$ cat src/rtl/i2c_cmd_sched.sv
// Schedules host commands and settled reverb-parameter refreshes onto one valid/ready DSP core bus.
// Commands win over parameters; optional bus_ready wait limit under `CMD_TIMEOUT_EN.
module i2c_cmd_sched #(
  parameter int N_CORES     = 4,
  parameter int REVERB_CORE = 0,
  parameter int SETTLE_CYC  = 64,
  parameter int TIMEOUT_CYC = 1024
) (
  input  logic         mclk,
  input  logic         reset,
  input  logic [255:0] i2c_mem,
  output logic         bus_valid,
  input  logic         bus_ready,
  output logic [3:0]   bus_core,
  output logic [2:0]   bus_op,
  output logic [15:0]  bus_addr,
  output logic [15:0]  bus_data,
  output logic         busy,
  output logic         cmd_done,
  output logic         cmd_err,
  output logic [7:0]   cmd_count
);

  localparam int SW = $clog2(SETTLE_CYC + 1);

  typedef enum logic [1:0] {IDLE, CMD_ISSUE, PARAM_ISSUE} state_t;

  state_t           state, state_nxt;
  logic             last_toggle, last_toggle_nxt;
  logic [3:0][15:0] shadow, shadow_nxt;
  logic [1:0]       pidx, pidx_nxt;
  logic             valid_nxt, done_nxt, err_nxt;
  logic [3:0]       core_nxt;
  logic [2:0]       op_nxt;
  logic [15:0]      addr_nxt, data_nxt;
  logic [7:0]       count_nxt;

  logic [7:0]       byte0;
  logic [95:0]      cfg, cfg_prev;
  logic [SW-1:0]    settle_cnt;
  logic             cfg_stable, settled, pending, cmd_bad;
  logic [3:0][15:0] live_param;
  logic             elig_any;
  logic [1:0]       elig_idx;
  logic             wait_expired;
  logic             unused_mem;

  assign byte0      = i2c_mem[7:0];
  assign cfg        = i2c_mem[103:8];
  assign unused_mem = ^i2c_mem[255:104];
  assign cfg_stable = (cfg == cfg_prev);
  // The cycle a byte changes counts as unsettled even before the counter clears.
  assign settled    = cfg_stable && (settle_cnt == SW'(SETTLE_CYC));
  assign pending    = (byte0[7] != last_toggle);
  assign cmd_bad    = (byte0[6:5] == 2'b11) || (32'(byte0[3:0]) >= N_CORES);
  assign busy       = pending || (state == CMD_ISSUE);

  always_comb begin
    for (int k = 0; k < 4; k++) begin
      live_param[k] = {i2c_mem[8*(5+2*k) +: 8], i2c_mem[8*(6+2*k) +: 8]};
    end
  end

  always_comb begin
    elig_any = 1'b0;
    elig_idx = 2'd0;
    for (int k = 3; k >= 0; k--) begin
      if (settled && (live_param[k] != shadow[k])) begin
        elig_any = 1'b1;
        elig_idx = 2'(k);
      end
    end
  end

`ifdef CMD_TIMEOUT_EN
  localparam int TW = $clog2(TIMEOUT_CYC);
  logic [TW-1:0] wait_cnt;

  always_ff @(posedge mclk) begin
    if (reset || state == IDLE) wait_cnt <= '0;
    else                        wait_cnt <= wait_cnt + 1'b1;
  end

  assign wait_expired = (wait_cnt == TW'(TIMEOUT_CYC - 1));
`else
  assign wait_expired = 1'b0;
`endif

  always_comb begin
    state_nxt       = state;
    last_toggle_nxt = last_toggle;
    shadow_nxt      = shadow;
    pidx_nxt        = pidx;
    valid_nxt       = bus_valid;
    core_nxt        = bus_core;
    op_nxt          = bus_op;
    addr_nxt        = bus_addr;
    data_nxt        = bus_data;
    done_nxt        = 1'b0;
    err_nxt         = 1'b0;
    count_nxt       = cmd_count;
    case (state)
      IDLE: begin
        if (pending) begin
          last_toggle_nxt = byte0[7];
          if (cmd_bad) begin
            err_nxt = 1'b1;
          end else if (byte0[6:4] == 3'd0) begin
            done_nxt  = 1'b1;
            count_nxt = cmd_count + 8'd1;
          end else begin
            valid_nxt = 1'b1;
            core_nxt  = byte0[3:0];
            op_nxt    = byte0[6:4];
            addr_nxt  = {i2c_mem[15:8], i2c_mem[23:16]};
            data_nxt  = {i2c_mem[31:24], i2c_mem[39:32]};
            state_nxt = CMD_ISSUE;
          end
        end else if (elig_any) begin
          valid_nxt = 1'b1;
          core_nxt  = 4'(REVERB_CORE);
          op_nxt    = 3'd7;
          addr_nxt  = {14'd0, elig_idx};
          data_nxt  = live_param[elig_idx];
          pidx_nxt  = elig_idx;
          state_nxt = PARAM_ISSUE;
        end
      end
      CMD_ISSUE: begin
        if (bus_ready) begin
          valid_nxt = 1'b0;
          done_nxt  = 1'b1;
          count_nxt = cmd_count + 8'd1;
          state_nxt = IDLE;
        end else if (wait_expired) begin
          valid_nxt = 1'b0;
          err_nxt   = 1'b1;
          state_nxt = IDLE;
        end
      end
      PARAM_ISSUE: begin
        // The snapshot is recorded either way so a timed-out value is not retried.
        if (bus_ready || wait_expired) begin
          valid_nxt        = 1'b0;
          err_nxt          = !bus_ready;
          shadow_nxt[pidx] = bus_data;
          state_nxt        = IDLE;
        end
      end
      default: begin
        valid_nxt = 1'b0;
        state_nxt = IDLE;
      end
    endcase
  end

  always_ff @(posedge mclk) begin
    if (reset) begin
      state       <= IDLE;
      last_toggle <= 1'b0;
      shadow      <= '0;
      pidx        <= 2'd0;
      bus_valid   <= 1'b0;
      bus_core    <= 4'd0;
      bus_op      <= 3'd0;
      bus_addr    <= 16'd0;
      bus_data    <= 16'd0;
      cmd_done    <= 1'b0;
      cmd_err     <= 1'b0;
      cmd_count   <= 8'd0;
      cfg_prev    <= cfg;
      settle_cnt  <= '0;
    end else begin
      state       <= state_nxt;
      last_toggle <= last_toggle_nxt;
      shadow      <= shadow_nxt;
      pidx        <= pidx_nxt;
      bus_valid   <= valid_nxt;
      bus_core    <= core_nxt;
      bus_op      <= op_nxt;
      bus_addr    <= addr_nxt;
      bus_data    <= data_nxt;
      cmd_done    <= done_nxt;
      cmd_err     <= err_nxt;
      cmd_count   <= count_nxt;
      cfg_prev    <= cfg;
      if (!cfg_stable)                          settle_cnt <= '0;
      else if (settle_cnt != SW'(SETTLE_CYC))   settle_cnt <= settle_cnt + 1'b1;
    end
  end

endmodule

$ cat config.mk
export PLATFORM = asap7
export DESIGN_NAME = i2c_cmd_sched
export DESIGN_NICKNAME = d
export VERILOG_FILES = /design/src/rtl/i2c_cmd_sched.sv
export SDC_FILE = /design/constraint.sdc
export NUM_CORES = 1
export LEC_CHECK = 0
export ABC_CLOCK_PERIOD_IN_PS = 1690
export BUFFER_PORTS_ARGS = -buffer_cell BUFx2_ASAP7_75t_R
export CORE_MARGIN = 0.5
export CORE_UTILIZATION = 60
export CORNER = WC
export CTS_BUF_LIST = BUFx8_ASAP7_75t_R
export DETAILED_ROUTE_END_ITERATION = 10
export PLACE_DENSITY_LB_ADDON = 0.12
export SLEW_MARGIN = 10
export SYNTH_ARGS = -nofsm -noshare
export SYNTH_HDL_FRONTEND = slang
export SYNTH_SLANG_ARGS = --single-unit
export TNS_END_PERCENT = 10
$ cat constraint.sdc
# times in ps, capacitances in fF
create_clock -name mclk -period 1690 [get_ports mclk]
set_input_delay 338 -clock mclk [delete_from_list [all_inputs] [get_ports mclk]]
set_output_delay 338 -clock mclk [all_outputs]
set_load 1 [all_outputs]
==> results of run 1 <==
synth_stat cells (all sizes together):
cell    count  area [µm²]
AO21       27        2.38
BUF       137        10.5
AND5        2       0.233
OA211     101        11.8
NAND2      78        6.88
AO221       3       0.437
OA22       12        1.75
AO32       16        1.87
OA21        4       0.408
AOI221      4       0.816
AND3       21        1.84
OR5        26        3.03
AO211       1       0.233
NOR2        9       0.787
OR2         8       0.700
AND4       19        1.94
MAJ         1       0.131
NOR3        4       0.642
AND2       27        2.36
DFFHQN    222        64.7
AOI21       6       0.700
AOI211     14        2.45
OR4        36        3.67
OR3        33        2.89
OAI21       5       0.583
XOR2       41        6.58
INV       174        7.61
XNOR2     126        20.9
area by class of cell:
| type | instances | area [µm²] | area share [%] |
|---|---|---|---|
| multi-input cells | 624 | 76.0 | 44.4 |
| flip-flops and latches | 222 | 64.7 | 37.9 |
| repair buffers | 169 | 12.3 | 7.21 |
| inverters | 174 | 7.64 | 4.47 |
| clock buffers | 36 | 6.30 | 3.69 |
| well taps | 120 | 3.50 | 2.05 |
| clock inverters | 10 | 0.467 | 0.273 |
through the flow:
| step | cells | total power, mW |
|---|---|---|
| 4_1_cts | 1355 | 0.266 |
| 5_1_grt | 1355 | 0.272 |
| 2_1_floorplan | 1157 | 0.160 |
| 3_5_place_dp | 1309 | 0.171 |
| 3_3_place_gp | 1309 | 0.170 |
| 6_report | 1355 | 0.266 |
placed cells by master (no fill, tap or decap), drive strengths merged, types with 2 or more instances in the layout:
| cell | n |
|---|---|
| BUF | 205 |
| NAND2 | 78 |
| AO32 | 16 |
| OR2 | 8 |
| OA211 | 101 |
| AOI21 | 6 |
| OAI21 | 5 |
| INV | 184 |
| OR5 | 26 |
| AO221 | 3 |
| OR3 | 33 |
| AOI221 | 4 |
| AND3 | 21 |
| AOI211 | 14 |
| DFFHQN | 222 |
| OR4 | 36 |
| AND5 | 2 |
| AND2 | 27 |
| XNOR2 | 126 |
| NOR3 | 4 |
| OA21 | 4 |
| XOR2 | 41 |
| OA22 | 12 |
| AO21 | 27 |
| NOR2 | 9 |
| AND4 | 19 |
per-layer routing:
layer	vias up	track usage (%)	routed length [µm]
M1	3843	-	-
M2	5553	35.1	1380
M3	703	26.6	1590
M4	102	3.30	400
M5	0	2.89	114
M6	0	0	0
M7	-	0	0
critical path, cell delays in order:
cell	delay, ps
BUFx2	36
XNOR2x2	59
OR4x1	62
OR5x1	76
OR3x1	64
OR4x1	68
AO21x2	77
NAND2x2	57
BUFx2	127
AO32x1	79
AND2x2	33
how the worst min path moves through the flow:
stage,startpoint,endpoint,slack [ps],cells after the start
floorplan,bus_addr[0],bus_addr[0],82,1
global placement,bus_core[3],bus_core[3],88,2
detailed placement,bus_core[3],bus_core[3],88,2
CTS,bus_core[3],bus_core[3],89,2
global route,bus_core[2],bus_core[2],92,2
finish,bus_core[3],bus_core[3],88,2
power by group through the flow:
stage | clock, mW | combinational, mW | sequential (mW)
2_1_floorplan | 0 | 0.0261 | 0.134
3_3_place_gp | 0 | 0.0360 | 0.134
3_5_place_dp | 0 | 0.0362 | 0.134
4_1_cts | 0.0993 | 0.0363 | 0.131
5_1_grt | 0.104 | 0.0378 | 0.131
6_report | 0.0990 | 0.0363 | 0.131
flip-flops by register name, summed over array words and instances (netlist names):
| register | cells |
|---|---|
| shadow | 64 |
| settle_cnt | 7 |
| bus_data | 16 |
| pidx | 2 |
| bus_valid | 1 |
| bus_core | 4 |
| cmd_count | 8 |
| cmd_err | 1 |
| bus_op | 3 |
| last_toggle | 1 |
| cfg_prev | 96 |
| state | 2 |
| bus_addr | 16 |
| cmd_done | 1 |
kinds of logic (layout without fill, tap and decap cells):
group                    Yosys count  count (layout)  share of synthesized area, %
AND/OR/NAND/NOR                  263             263                          15.7
flip-flops                       222             222                          40.8
XOR/XNOR                         167             167                          17.3
AO/OA/AOI/OAI                    193             193                          14.7
buffers and inverters            311             389                          11.4
adder cells (fa/ha/maj)            1               1                        0.0826
==> run metrics, run 1 <==
status=finished clean; total negative setup slack=0 ps; Seq pwr share=49.2%; CTS tree=built; DRC Markers=0; final instance area=approximately 170 µm²; final wirelength=3480 µm; GR Util All Layers=13.8%; Buffers on Ports=about 160; Reg clk slew, reported paths=approximately 21 ps; post-route ant nets=0; final setup violation count=0; Netlist cell types=33; RSZ-0062 raised after global routing=no; vias in the first global route=9025; width of the die=around 17 µm; grt ovf=0; Final Hold Fails=0; Antenna Cells=0; switching share of power=a little under a quarter; IO Count=310; postcts setup bufs=0; CP Data Required Time=~1800 ps; CP Launch Point=i2c_mem[101]; CTS H-tree lvls=1; Final Core Density=between 60% and 70%; Inserted Clock Buffers=28; syn_nets=roughly 1400; Clk Latency, worst-skew pair=between 100 and 150 ps; R2R cell count=10; Final Max Slew Viols=0; worst-path maximum fanout=38; first-pass GRT wire length=5110 µm; #FFs+latches synth=approximately 220; P per Cell Area=approximately 1600 nW/µm²; critical path class=in -> reg; post-cts repair resize count=0; worst-margin pin slew=around 270 ps; die area=between 200 and 300 µm²; Final period util=about three fifths; share of cells above drive strength 1=between 30% and 40%; final clock skew=8.31 ps; fin crit period=slightly above 1000 ps; crit path to=bus_addr[14]; Clock Sinks=222; clock power share=37.2%; WL/cell=2.57 µm; fillers=approximately 1400; RR Startpoint=shadow[53]; final net count=roughly 1500; FF-to-FF End=bus_addr[14]; Root Driver=BUFx8; vias per std cell=between 7 and 8; Post-Syn Instances=~1200; Initial Util=60.5%; critical path endpoint category=register; core area=262 µm²; Die H=17.3 µm; slew margin rel.=~15%; Lkg Pwr=around 2000 nW; number of max-cap violations=0; CP Launch Type=input port; arrival time at the worst endpoint=1100 ps; Syn. warnings=1; post-synthesis cell area=about 160 µm²; Post-DP HPWL=approximately 2600 µm; Hold Slack=88.3 ps; Hold Crit Class=reg -> reg; CTS Hold Buffers Added=0; fmax=about 990 MHz; setup ws final=around 700 ps; clk buf depth=3; FF-to-FF setup slack=roughly 850 ps; DP Worst Slack=between 500 and 600 ps; RePlAce Congestion=0.576; Max VDD drop=1.30 mV; Combinational Power Share=roughly 14%; Seq/Total Area, Yosys=between 40 and 50%; Internal=approximately 200 µW; largest net degree at the start of global routing=between 70 and 80; vias=10201; switching pwr=approximately 63 µW; DRT Pass-1 Iters=4; DP Area=approximately 160 µm²; Rows=60; Initial DRC Count=between 200 and 300; area grow syn2layout=7.64%; Synth Area per Inst=0.137 µm²
No activity file was read; power rests on OpenSTA's default activity.
==> run 2, diff against run 1 <==
- ABC_AREA: not set -> 1
- ABC_CLOCK_PERIOD_IN_PS: 1690 -> 1030
- CORE_UTILIZATION: 60 -> 57
- clock period: 1690 -> 1030 ps (I/O delays scaled with it)
==> run 2 against run 1 <==
Against the previous run:
- clock skew rose by 1.2 ps
- combinational power rose by 130%
- power rose by 73%
- synthesized cell count rose by 19%
- largest power group unchanged
==> run metrics, run 2 <==
status=finished clean (unchanged); fin crit period=707 ps; Final Hold Fails=0 (unchanged); total negative setup slack=0 ps (unchanged); commonest non-fill, non-tap cells in the layout=DFFHQNx1 (222), NAND2x1 (209), BUFx2 (166) (was DFFHQNx1 (222), INVx1 (181), BUFx2 (169)); Root Driver=BUFx8 (unchanged); sequential cell area=64.7 µm² (unchanged); post-synth top area share=35.1% (was 40.8%); CP max stage delay=100 ps (was 127 ps); Final period util=between 60% and 70%; post-synthesis cell area=184 µm² (was 159 µm²); Netlist cell types=36 (was 33); core area=319 µm² (was 262 µm²); Rows=66 (was 60); R2R cell count=13 (was 10); WL/cell=2.48 µm (was 2.57 µm); Die H=19.0 µm (was 17.3 µm); final wirelength=3980 µm (was 3480 µm); Syn. warnings=1 (unchanged); Top Registers=cfg_prev (96), shadow (64) (unchanged); final clock skew=9.47 ps (was 8.31 ps); area grow syn2layout=7.65% (was 7.64%); setup ws final=323 ps (was 683 ps); DRC Markers=0 (unchanged); Synth area leaders=DFFHQNx1 (35%), NAND2x1 (9.9%), XOR2x2 (8.3%), XNOR2x2 (8.0%), NOR2x1 (5.1%) (was DFFHQNx1 (41%), XNOR2x2 (8.1%), OA211x2 (7.4%), BUFx2 (5.5%), XNOR2x1 (5.1%)); HP Start=bus_op[2] (was bus_core[3]); CTS H-tree lvls=1 (unchanged); width of the die=19.0 µm (was 17.3 µm); Post-Syn Instances=1373 (was 1157); clock power share=36.3% (was 37.2%); vias per std cell=7.38 (was 7.53); first-pass GRT wire length=5820 µm (was 5110 µm); crit path cell chain=BUFx2 -> XNOR2x2 -> NOR2x1 -> NAND2x1 -> NOR2x1 -> NAND2x2 -> NOR2x2 -> NAND2x2 -> NOR3x2 -> AND2x4 -> INVx6 -> AOI21x1 -> OAI21x1 -> AOI21x1 (was BUFx2 -> XNOR2x2 -> OR4x1 -> OR5x1 -> OR3x1 -> OR4x1 -> AO21x2 -> NAND2x2 -> BUFx2 -> AO32x1 -> AND2x2); postcts setup bufs=0 (unchanged); FF-to-FF End=bus_data[14] (was bus_addr[14]); worst-path maximum fanout=19 (was 38); switching share of power=26.3% (was 23.7%); post-cts repair resize count=0 (unchanged); Antenna Cells=0 (unchanged); slew margin rel.=14.6% (was 15.4%); Inserted Clock Buffers=28 (unchanged); Compound-Gate Fraction of Synth Area=14.3% (was 14.7%); P per Cell Area=2320 nW/µm² (was 1560 nW/µm²); Post-DP HPWL=3100 µm (was 2580 µm); final net count=1714 (was 1478); Seq/Total Area, Yosys=35.1% (was 40.8%); Initial Util=57.7% (was 60.5%); largest family of logic cells by synthesized area=simple AND/OR/NAND/NOR gates (was XOR/XNOR gates); RR Startpoint=cfg_prev[18] (was shadow[53]); GR Util All Layers=13.1% (was 13.8%); area share of fa/ha/maj cells after synthesis=0% (was 0.0826%); worst-margin pin slew=273 ps (was 271 ps); FF-to-FF setup slack=364 ps (was 851 ps); Internal=336 µW (was 201 µW); CP Data Required Time=1121 ps (was 1783 ps); share of cells above drive strength 1=37.0% (was 39.3%); IO Count=310 (unchanged); CP Launch Type=input port (unchanged); final instance area=198 µm² (was 171 µm²); top post-synthesis cells by count=DFFHQNx1 (222), NAND2x1 (209), BUFx2 (110) (was DFFHQNx1 (222), INVx1 (174), BUFx2 (119)); CTS tree=built (unchanged); final setup violation count=0 (unchanged); fmax=between 1000 and 1500 MHz; Hold EP=bus_op[2] (was bus_core[3]); Multi-input gate area=105 µm² (was 76.0 µm²); area leader, netlist=DFFHQNx1 (unchanged); Clk Latency, worst-skew pair=120 ps (was 118 ps); DRT Pass-1 Iters=4 (unchanged); Worst Hold Path Cells=1 (was 2); Max VDD drop=0.993 mV (was 1.30 mV); #FFs+latches synth=222 (unchanged); most common cell after layout, fill and taps aside=DFFHQNx1 (unchanged); Initial DRC Count=218 (was 295); XOR/XNOR Fraction of Synth Area=16.4% (was 17.3%); DP Worst Slack=212 ps (was 576 ps); fillers=1741 (was 1415); RePlAce Congestion=0.650 (was 0.576); RSZ-0062 raised after global routing=no (unchanged); Lkg Pwr=2250 nW (was 2010 nW); CTS Hold Buffers Added=0 (unchanged); critical path's top delay family=simple AND/OR/NAND/NOR gates (unchanged); Final Max Slew Viols=0 (unchanged); Hold Crit Class=reg -> reg (unchanged); Clock Sinks=222 (unchanged); Buffers on Ports=157 (unchanged); DP Area=191 µm² (was 164 µm²); clk buf depth=3 (unchanged); number of max-cap violations=0 (unchanged); syn_nets=1632 (was 1416); Top reg by flops=cfg_prev (unchanged); Simple-Gate Fraction of Synth Area=26.6% (was 15.7%); CP max stage cell=AND2x4 (was BUFx2); critical path class=in -> reg (unchanged); critical path endpoint category=register (unchanged); number of flip-flops in the largest register=96 (unchanged); Seq pwr share=45.6% (was 49.2%); largest net degree at the start of global routing=42 (was 75); arrival time at the worst endpoint=798 ps (was 1100 ps); die area=360 µm² (was 298 µm²); switching pwr=121 µW (was 63.1 µW); grt ovf=0 (unchanged); vias=11845 (was 10201); ys flop type=DFFHQNx1 (unchanged); Synth Area per Inst=0.134 µm² (was 0.137 µm²); post-route ant nets=0 (unchanged); asr flop ratio synth=0% (unchanged); Combinational Power Share=18.1% (was 13.6%); most numerous cell in the Yosys netlist=DFFHQNx1 (unchanged); Total Power=460 µW (was 266 µW); vias in the first global route=10399 (was 9025); Reg clk slew, reported paths=23 ps (was 21 ps); WP buf/inv=2 (unchanged)
==> run 2: cell families (layout without fill, tap and decap cells) <==
| group | Yosys count | in the layout |
|---|---|---|
| compound gates | 230 | 230 |
| xor+xnor | 188 | 188 |
| simple gates | 505 | 505 |
| flops | 222 | 222 |
| buf+inv | 228 | 328 |
==> run 2: power by group through the flow <==
| stage | Sequential (mW) | Combinational (mW) | Clock, mW |
|---|---|---|---|
| 4_1_cts | 0.210 | 0.0829 | 0.168 |
| 3_5_place_dp | 0.216 | 0.0826 | 0 |
| 6_report | 0.209 | 0.0832 | 0.167 |
| 2_1_floorplan | 0.215 | 0.0588 | 0 |
| 5_1_grt | 0.210 | 0.0863 | 0.175 |
| 3_3_place_gp | 0.216 | 0.0823 | 0 |
==> run 2: worst max path at each step <==
stage / startpoint / end / depth (start not counted)
6_report: i2c_mem[42] / bus_data[14] / 14
4_1_cts: i2c_mem[82] / bus_data[12] / 14
3_3_place_gp: i2c_mem[82] / bus_data[12] / 14
3_5_place_dp: i2c_mem[82] / bus_data[12] / 14
2_1_floorplan: i2c_mem[40] / bus_data[10] / 15
5_1_grt: i2c_mem[55] / bus_data[12] / 14
==> run 2: metrics by stage <==
stage | std cells | hold slack [ps] | util (%)
after global placement | 1557 | 77.9 | 59.9
after global routing | 1605 | 81.1 | 62.1
after floorplan | 1373 | 75.6 | -
final | 1605 | 77.9 | 62.1
after CTS | 1605 | 78.7 | 62.1
after detailed placement | 1557 | 78.3 | 59.9
==> run 2: routing by layer <==
metal | wire (µm) | up-vias | global-route usage [%]
M7 | 3 | - | 0
M6 | 0 | 2 | 0
M5 | 148 | 2 | 3.34
M4 | 379 | 158 | 2.22
M3 | 1810 | 667 | 24.8
M2 | 1640 | 6482 | 34.0
M1 | - | 4534 | -
==> run 2: final cells by class <==
class / count / area share [%]
inverter: 110 / 2.49
sequential: 222 / 32.6
clock inverter: 12 / 0.331
tap: 132 / 1.94
clock buffer: 36 / 3.17
multi-input combinational: 923 / 53.2
timing repair buffer: 170 / 6.28
==> run 3, diff against run 2 <==
- ABC_CLOCK_PERIOD_IN_PS: 1030 -> 730
- clock period: 1030 -> 730 ps (I/O delays scaled with it)
==> run 3 against run 2 <==
Against the previous run:
- power up 45%
- die area unchanged
- non-clock buffer count up 7
- first-iteration DRC count down 12%
- final cell count up 0.69%
- critical endpoint is now bus_data[12]
- largest cell class unchanged
- largest power group unchanged
==> run metrics, run 3 (synthesis results as in run 2) <==
width of the die=19.0 µm (unchanged); critical path class=reg -> reg (was in -> reg); worst-margin pin slew=259 ps (was 273 ps); Top reg by flops=cfg_prev (unchanged); largest net degree at the start of global routing=47 (was 42); Clk Latency, worst-skew pair=120 ps (about the same); Reg clk slew, reported paths=24 ps (was 23 ps); Buffers on Ports=157 (unchanged); CTS H-tree lvls=1 (unchanged); total negative setup slack=0 ps (unchanged); R2R cell count=13 (unchanged); Initial DRC Count=192 (was 218); final wirelength=4030 µm (was 3980 µm); number of flip-flops in the largest register=96 (unchanged); Initial Util=57.7% (unchanged); Final Hold Fails=0 (unchanged); critical path endpoint category=register (unchanged); fmax=approximately 1700 MHz; CP Launch Type=register (was input port); post-cts repair resize count=0 (unchanged); vias per std cell=7.39 (was 7.38); Rows=66 (unchanged); Antenna Cells=0 (unchanged); Hold Crit Class=in -> reg (was reg -> reg); Post-DP HPWL=3140 µm (was 3100 µm); DRT Pass-1 Iters=6 (was 4); Root Driver=BUFx8 (unchanged); CTS Hold Buffers Added=0 (unchanged); Clock Sinks=222 (unchanged); DRC Markers=0 (unchanged); Lkg Pwr=2280 nW (was 2250 nW); Max VDD drop=1.52 mV (was 0.993 mV); FF-to-FF End=bus_data[12] (was bus_data[14]); CP Data Required Time=826 ps (was 1121 ps); most common cell after layout, fill and taps aside=DFFHQNx1 (unchanged); die area=360 µm² (unchanged); fin crit period=586 ps; IO Count=310 (unchanged); CP Launch Point=cfg_prev[18] (was i2c_mem[42]); Total Power=665 µW (was 460 µW); status=finished clean (unchanged); Final Max Slew Viols=0 (unchanged); share of cells above drive strength 1=37.6% (was 37.0%); vias=11945 (was 11845); Final period util=approximately 80%; GR Util All Layers=13.4% (was 13.1%); final net count=1721 (was 1714); WL/cell=2.49 µm (was 2.48 µm); final setup violation count=0 (unchanged); slew margin rel.=18.9% (was 14.6%); postcts setup bufs=0 (unchanged); FF-to-FF setup slack=144 ps (was 364 ps); area grow syn2layout=8.42% (was 7.65%); core area=319 µm² (unchanged); final clock skew=8.64 ps (was 9.47 ps); grt ovf=0 (unchanged); post-route ant nets=0 (unchanged); Inserted Clock Buffers=28 (unchanged); arrival time at the worst endpoint=681 ps (was 798 ps); Top Registers=cfg_prev (96), shadow (64) (unchanged); first-pass GRT wire length=5970 µm (was 5820 µm); P per Cell Area=3330 nW/µm² (was 2320 nW/µm²); vias in the first global route=10822 (was 10399); RR Startpoint=cfg_prev[18] (unchanged); worst-path maximum fanout=18 (was 19); RePlAce Congestion=0.626 (was 0.650); commonest non-fill, non-tap cells in the layout=DFFHQNx1 (222), NAND2x1 (209), BUFx2 (169) (was DFFHQNx1 (222), NAND2x1 (209), BUFx2 (166)); RSZ-0062 raised after global routing=no (unchanged); Die H=19.0 µm (unchanged); clk buf depth=3 (unchanged); number of max-cap violations=0 (unchanged); crit path to=bus_data[12] (was bus_data[14]); fillers=1725 (was 1741); CTS tree=built (unchanged)
## run 3: changes by cell type in the layout (fill, tap and decap cells not counted)
cell / delta
BUFx5: +4
BUFx8: +4
INVx1: -2
INVx3: +1
BUFx2: +3
INVx2: +1
## run 3: how the worst min path moves through the flow
stage                           start  slack [ps]  cells after the start      endpoint
after global placement      bus_op[0]          78                      1     bus_op[0]
after detailed placement    bus_op[2]          78                      1     bus_op[2]
after floorplan             bus_op[0]          76                      1     bus_op[0]
after CTS                 i2c_mem[20]          33                      1  cfg_prev[12]
after global routing      i2c_mem[37]          30                      1  cfg_prev[29]
final                     i2c_mem[28]          36                      1  cfg_prev[20]
## run 3: cell type report
cell class | count | area (µm²) | area share [%]
Clock buffer | 40 | 7.00 | 3.50
Tap cell | 132 | 3.85 | 1.93
Clock inverter | 12 | 0.700 | 0.350
Sequential cell | 222 | 64.7 | 32.4
Inverter | 110 | 4.94 | 2.47
Multi-Input combinational cell | 923 | 105 | 52.8
Timing Repair Buffer | 177 | 13.1 | 6.57
## run 3: where the power goes
part	internal, mW	total, mW	switching, mW
sequential	0.290	0.295	0.00449
combinational	0.0516	0.117	0.0639
clock	0.148	0.253	0.105
## run 3: routing by layer
layer / share of wire, % / routed length (µm) / up-vias / global-route usage, %
M3: 46 / 1840 / 711 / 25.9
M5: 3.9 / 159 / 0 / 3.37
M7: 0 / 0 / - / 0
M2: 40 / 1610 / 6521 / 33.7
M4: 10 / 420 / 162 / 2.49
M1: - / - / 4551 / -
M6: 0 / 0 / 0 / 0
## run 3: per-stage QoR
step	instance area (µm²)	cells	setup WS, ps	util (%)	hold WS (ps)
detailed placement	192	1564	44.8	60.1	78.4
global placement	192	1564	43.9	60.1	77.9
floorplan	184	1373	143	-	75.6
finish	200	1616	144	62.6	35.5
CTS	200	1616	148	62.6	33.0
global route	200	1616	126	62.6	29.8
## run 3: critical path, cell delays in order, from the launching register on
cell	delay, ps
DFFHQNx1	87
XNOR2x2	67
NOR2x1	29
NAND2x1	20
NOR2x1	22
NAND2x1	19
NOR2x1	28
NAND2x2	22
NOR3x2	39
AND2x4	81
INVx6	49
AOI21x1	41
OAI21x1	22
AOI21x1	24
